$ cat src/rtl/ahbl_gpio_irq.sv
// AHB-Lite GPIO controller with synchronised inputs, per-pin level/edge
// interrupts, sticky W1C edge status and atomic set/clear of the output register.
module ahbl_gpio_irq #(
  parameter int unsigned PINS        = 16,
  parameter int unsigned SYNC_STAGES = 2
) (
  input  logic            HCLK,
  input  logic            HRESETn,
  input  logic            HSEL,
  input  logic [23:2]     HADDR,
  input  logic            HREADY,
  input  logic            HWRITE,
  input  logic [1:0]      HTRANS,
  input  logic [2:0]      HSIZE,
  input  logic [31:0]     HWDATA,
  output logic [31:0]     HRDATA,
  output logic            HREADYOUT,
  output logic [1:0]      HRESP,
  input  logic [PINS-1:0] GPIO_IN,
  output logic [PINS-1:0] GPIO_OUT,
  output logic [PINS-1:0] GPIO_PU,
  output logic [PINS-1:0] GPIO_PD,
  output logic [PINS-1:0] GPIO_DIR,
  output logic [PINS-1:0] IRQ,
  output logic            IRQ_ANY
);

  localparam int unsigned      CW      = $clog2(SYNC_STAGES + 2);
  localparam logic [CW-1:0]    ARM_CNT = CW'(SYNC_STAGES + 1);

  typedef enum logic [3:0] {
    R_DIN  = 4'd0,  R_DOUT = 4'd1,  R_PU   = 4'd2,  R_PD   = 4'd3,
    R_DIR  = 4'd4,  R_IM   = 4'd5,  R_TYPE = 4'd6,  R_POL  = 4'd7,
    R_BOTH = 4'd8,  R_RIS  = 4'd9,  R_MIS  = 4'd10, R_ICR  = 4'd11,
    R_DSET = 4'd12, R_DCLR = 4'd13
  } reg_idx_e;

  logic [21:0]     addr_q;
  logic            write_q;
  logic            valid_q;
  logic            addr_ok;
  reg_idx_e        idx;
  logic            wr_en;
  logic [PINS-1:0] wd;

  logic [PINS-1:0] dout_q, pu_q, pd_q, dir_q, im_q, type_q, pol_q, both_q;
  logic [PINS-1:0] ris_q;

  logic [SYNC_STAGES-1:0][PINS-1:0] sync_q;
  logic [PINS-1:0] s, p_q;
  logic [CW-1:0]   arm_cnt;
  logic            armed;

  logic [PINS-1:0] rise, fall, hit, icr;
  logic [PINS-1:0] ris, mis;
  logic [PINS-1:0] rd_pins;
  logic            rd_bad;
  logic            unused_ok;

  assign HREADYOUT = 1'b1;
  assign HRESP     = 2'b00;
  assign unused_ok = ^{HSIZE, HTRANS[0], HWDATA};

  // Address phase
  always_ff @(posedge HCLK or negedge HRESETn) begin
    if (!HRESETn) begin
      addr_q  <= '0;
      write_q <= 1'b0;
      valid_q <= 1'b0;
    end else if (HSEL && HREADY) begin
      addr_q  <= HADDR;
      write_q <= HWRITE;
      valid_q <= HTRANS[1];
    end else begin
      valid_q <= 1'b0;
    end
  end

  assign addr_ok = (addr_q[21:4] == '0) && (addr_q[3:0] <= 4'd13);
  assign idx     = reg_idx_e'(addr_q[3:0]);
  assign wr_en   = valid_q && write_q && addr_ok;
  assign wd      = HWDATA[PINS-1:0];

  always_ff @(posedge HCLK or negedge HRESETn) begin
    if (!HRESETn) begin
      dout_q <= '0;
      pu_q   <= '0;
      pd_q   <= '0;
      dir_q  <= '0;
      im_q   <= '0;
      type_q <= '0;
      pol_q  <= '0;
      both_q <= '0;
    end else if (wr_en) begin
      case (idx)
        R_DOUT:  dout_q <= wd;
        R_PU:    pu_q   <= wd;
        R_PD:    pd_q   <= wd;
        R_DIR:   dir_q  <= wd;
        R_IM:    im_q   <= wd;
        R_TYPE:  type_q <= wd;
        R_POL:   pol_q  <= wd;
        R_BOTH:  both_q <= wd;
        R_DSET:  dout_q <= dout_q | wd;
        R_DCLR:  dout_q <= dout_q & ~wd;
        default: ;
      endcase
    end
  end

  // Input synchroniser, previous-sample flop and post-reset arming counter
  always_ff @(posedge HCLK or negedge HRESETn) begin
    if (!HRESETn) begin
      sync_q  <= '0;
      p_q     <= '0;
      arm_cnt <= '0;
    end else begin
      sync_q  <= {sync_q[SYNC_STAGES-2:0], GPIO_IN};
      p_q     <= s;
      if (!armed) arm_cnt <= arm_cnt + 1'b1;
    end
  end

  assign s     = sync_q[SYNC_STAGES-1];
  assign armed = (arm_cnt == ARM_CNT);
  assign rise  = s & ~p_q;
  assign fall  = ~s & p_q;
  assign hit   = armed ? (type_q & ((both_q & (rise | fall)) |
                                    (~both_q & ((pol_q & rise) | (~pol_q & fall)))))
                       : '0;
  assign icr   = (wr_en && idx == R_ICR) ? (wd & type_q) : '0;

  // Sticky edge status; a hit in the same cycle as its clear wins
  always_ff @(posedge HCLK or negedge HRESETn) begin
    if (!HRESETn) ris_q <= '0;
    else          ris_q <= hit | (ris_q & ~icr);
  end

  // Level pins report the live synchronised level, so they bypass the sticky flop
  assign ris     = (type_q & ris_q) | (~type_q & ~(s ^ pol_q));
  assign mis     = ris & im_q & ~dir_q;
  assign IRQ     = mis;
  assign IRQ_ANY = |mis;

  assign GPIO_OUT = dout_q;
  assign GPIO_PU  = pu_q;
  assign GPIO_PD  = pd_q;
  assign GPIO_DIR = dir_q;

  always_comb begin
    rd_pins = '0;
    rd_bad  = 1'b0;
    if (!addr_ok) begin
      rd_bad = 1'b1;
    end else begin
      case (idx)
        R_DIN:   rd_pins = s;
        R_DOUT:  rd_pins = dout_q;
        R_PU:    rd_pins = pu_q;
        R_PD:    rd_pins = pd_q;
        R_DIR:   rd_pins = dir_q;
        R_IM:    rd_pins = im_q;
        R_TYPE:  rd_pins = type_q;
        R_POL:   rd_pins = pol_q;
        R_BOTH:  rd_pins = both_q;
        R_RIS:   rd_pins = ris;
        R_MIS:   rd_pins = mis;
        default: rd_pins = '0;
      endcase
    end
  end

  assign HRDATA = rd_bad ? 32'hDEADBEEF : 32'(rd_pins);

endmodule

$ cat config.mk
export PLATFORM = ihp-sg13g2
export DESIGN_NAME = ahbl_gpio_irq
export DESIGN_NICKNAME = d
export VERILOG_FILES = /design/src/rtl/ahbl_gpio_irq.sv
export SDC_FILE = /design/constraint.sdc
export NUM_CORES = 1
export LEC_CHECK = 0
export BUFFER_PORTS_ARGS = -buffer_cell sg13g2_buf_2
export CORE_MARGIN = 20
export CORE_UTILIZATION = 57
export DETAILED_ROUTE_END_ITERATION = 6
export PLACE_DENSITY = 0.82
export REMOVE_ABC_BUFFERS = 1
export SLEW_MARGIN = 20
export SYNTH_ARGS = -nofsm -noshare
export SYNTH_HDL_FRONTEND = slang
export SYNTH_SLANG_ARGS = --single-unit
$ cat constraint.sdc
create_clock -name HCLK -period 1.5 [get_ports HCLK]
set_input_delay 0.3 -clock HCLK [delete_from_list [all_inputs] [get_ports HCLK]]
set_output_delay 0.3 -clock HCLK [all_outputs]
set_load 0.01 [all_outputs]
==> out/summary.txt <==
clock-pin transition on the worst setup and hold timing paths -> 0.03 ns
simple-gate area share of the yosys netlist -> 11.9%
violated checks -> setup timing
Top reg by flops -> addr_q
CP Cell Sequence -> nor4_2 -> nand3_1 -> or3_2 -> buf_1 -> a21oi_2 -> nand4_1 -> buf_2
die area -> 52000 um^2
register area -> 10700 um^2
Core Box Area -> 34800 um^2
Hold Slack -> 0.0855 ns
Post-Syn Instances -> 1027
CP required -> 1.20 ns
share of layout cells above drive strength 1 -> 27.0%
# diodes -> 0
Pleak -> 842 nW
Metal4 Track Usage GR -> 0.765%
initial antenna violation count -> 0
Worst Path Arrival -> 1.60 ns
GRT Overall Usage -> 12.2%
CP Class -> register to primary output
Synthesis Warnings -> 1
first-pass GRT wire length -> 72.1 mm
Post-DP HPWL -> 37.8 mm
detailed-route wire length per cell -> 36.5 um
pins over their fanout limit -> 0
GR peak layer -> Metal2
CTS tree -> built
Num CTS Buffers -> 33
Layout area overhead -> 22.6%
main combinational cell family by area after synthesis -> multiplexers
Initial DRC Count -> 726
final instance area -> 24700 um^2
max-cap viol count -> 0
RSZ-0062 raised after global routing -> true
die width -> 228 um
max reg flops -> 22
filler instances -> 1441
Clock Latency Late Sink -> 0.30 ns
Syn Area/Cell -> 19.6 um^2
Die Y -> 228 um
root buffer cell -> buf_8
Worst IR Drop VDD -> 9400 uV
Crit. End Element -> primary output
setup violators final -> 36
fin crit period -> 1.90 ns
Hold Vio Cnt, Final -> 0
IO buf count -> 167
maximum clock rate -> 525 MHz
xor/xnor cell area share of the yosys netlist -> 1.23%
DP Area -> 22600 um^2
Detailed Routing Iterations Pass 1 -> 4
power per standard cell area -> 562 nW/um^2
DRC -> 0
total gr overflow -> 0
final worst slack -> -0.404 ns
# Taps -> 0
final slew viol count -> 0
Ports -> 196
Post-synth top flop -> dfrbpq_1
Cell variety after synth -> 41
vias in the first global route -> 9203
Compound-Gate Fraction of Synth Area -> 11.5%
area of the multi-input gates -> 8240 um^2
final WL -> 50.1 mm
# clock sinks -> 218
global placement routability congestion -> 0.541
H-tree depth -> 2
GR Util Metal2 -> 30.5%
hold crit path type -> input port to register
Max stage delay cell, worst path -> or3_2
largest net degree at the start of global routing -> 9
Max Clock Skew -> 0.00385 ns
Via density -> 6.86
status -> finished, violations left
Metal3 Usage GRT -> 19.0%
crit-path max FO -> 7
row count -> 49
final worst path period share -> 127%
post-synthesis mux area share -> 15.5%
clk buf depth -> 3
Largest stage delay, worst path -> 0.31 ns
Initial Utilization -> 57.9%
synthesized cell area -> 20100 um^2
hold_buf cts -> 0
worst slew pin tran -> 0.316 ns
Yosys reg bits -> 218
Startpoint Class -> register
Slew HR -> 87.4%
vias after detailed routing -> 9417
Final ANT Viol Nets -> 0
post-synthesis sequential area ratio -> 53.0%
fin nets -> 1453
worst max-delay path, delay by kind of cell (launching register included):
kind                   cells  cell delay [ns]
AOI/OAI and AO/OA          1             0.06
and+or+nand+nor            4             0.80
DFF                        1             0.18
buffers and inverters      2             0.26
final cells by class:
cell class | count | area share (%)
timing repair buffer | 412 | 16.6
multi-input combinational | 672 | 33.3
clock buffer | 34 | 5.80
sequential | 218 | 43.4
inverter | 28 | 0.624
tie | 8 | 0.235
cells in the final DEF, fill, tap and decap left out, types with 35 or more instances in the layout:
| cell | n |
|---|---|
| a21oi_2 | 35 |
| buf_2 | 204 |
| buf_8 | 36 |
| mux2_1 | 165 |
| nor2b_1 | 43 |
| dfrbpq_1 | 201 |
| buf_1 | 157 |
| nand2_1 | 61 |
| o21ai_1 | 104 |
| a22oi_1 | 39 |
| nand3_1 | 48 |
layer usage:
layer | part of all wire [%] | routed length (um)
Metal4 | 7.6 | 3820
Metal5 | 0.098 | 49
Metal2 | 49 | 24500
Metal3 | 43 | 21700
cell families after synthesis:
kind of cell / count (synthesis)
AO/OA/AOI/OAI: 220
XOR/XNOR: 17
buffers and inverters: 135
flip-flops: 218
multiplexers: 169
other: 2
AND/OR/NAND/NOR: 266
report_power, final:
group / internal [W] / switching (W)
Combinational: 0.000527 / 0.000670
Clock: 0.00304 / 0.00164
Sequential: 0.00792 / 0.0000701
Total: 0.0115 / 0.00238
cell usage after synthesis (all sizes together) (28+ instances only):
cell / instances / share of area [%]
a21oi: 59 / 3.4
inv: 28 / 0.77
nor2: 30 / 1.1
nor2b: 44 / 2.0
buf: 106 / 6.0
dfrbpq: 218 / 53
nand2: 61 / 2.2
a22oi: 39 / 2.1
o21ai: 104 / 4.7
and2: 31 / 1.4
nand3: 48 / 2.2
mux2: 166 / 15
timing repair:
action                                 CTS  global route
pin swaps                               25            18
setup endpoints to repair               91           134
resized for setup                       50            34
setup buffers                           16            21
endpoints found under the hold margin    0             0
worst paths after layout:
check	from	endpoint	slack (ns)	depth (start not counted)
min in group asynchronous	HRESETn	addr_q[19]	0.36	2
min reg2reg	sync_q[7]	s[7]	0.19	0
max	addr_q[13]	HRDATA[10]	-0.40	7
min	GPIO_IN[1]	sync_q[1]	0.09	1
max reg2reg	addr_q[13]	both_q[13]	-0.01	9
max in group asynchronous	HRESETn	GPIO_DIR[14]	0.69	3
per-stage QoR:
stage	util (%)	setup slack [ns]	TNS, ns	instances	total power [W]
6_report	71.0	-0.404	-9.84	1372	0.0139
5_1_grt	71.0	-0.532	-16.71	1372	0.0142
2_1_floorplan	-	-1.12	-93.58	926	0.00850
4_1_cts	70.0	-0.431	-9.94	1353	0.0138
3_5_place_dp	64.9	-0.164	-3.33	1303	0.00916
3_3_place_gp	64.9	-0.116	-1.67	1303	0.00913
Note: power is estimated with default switching activity, not from simulation.
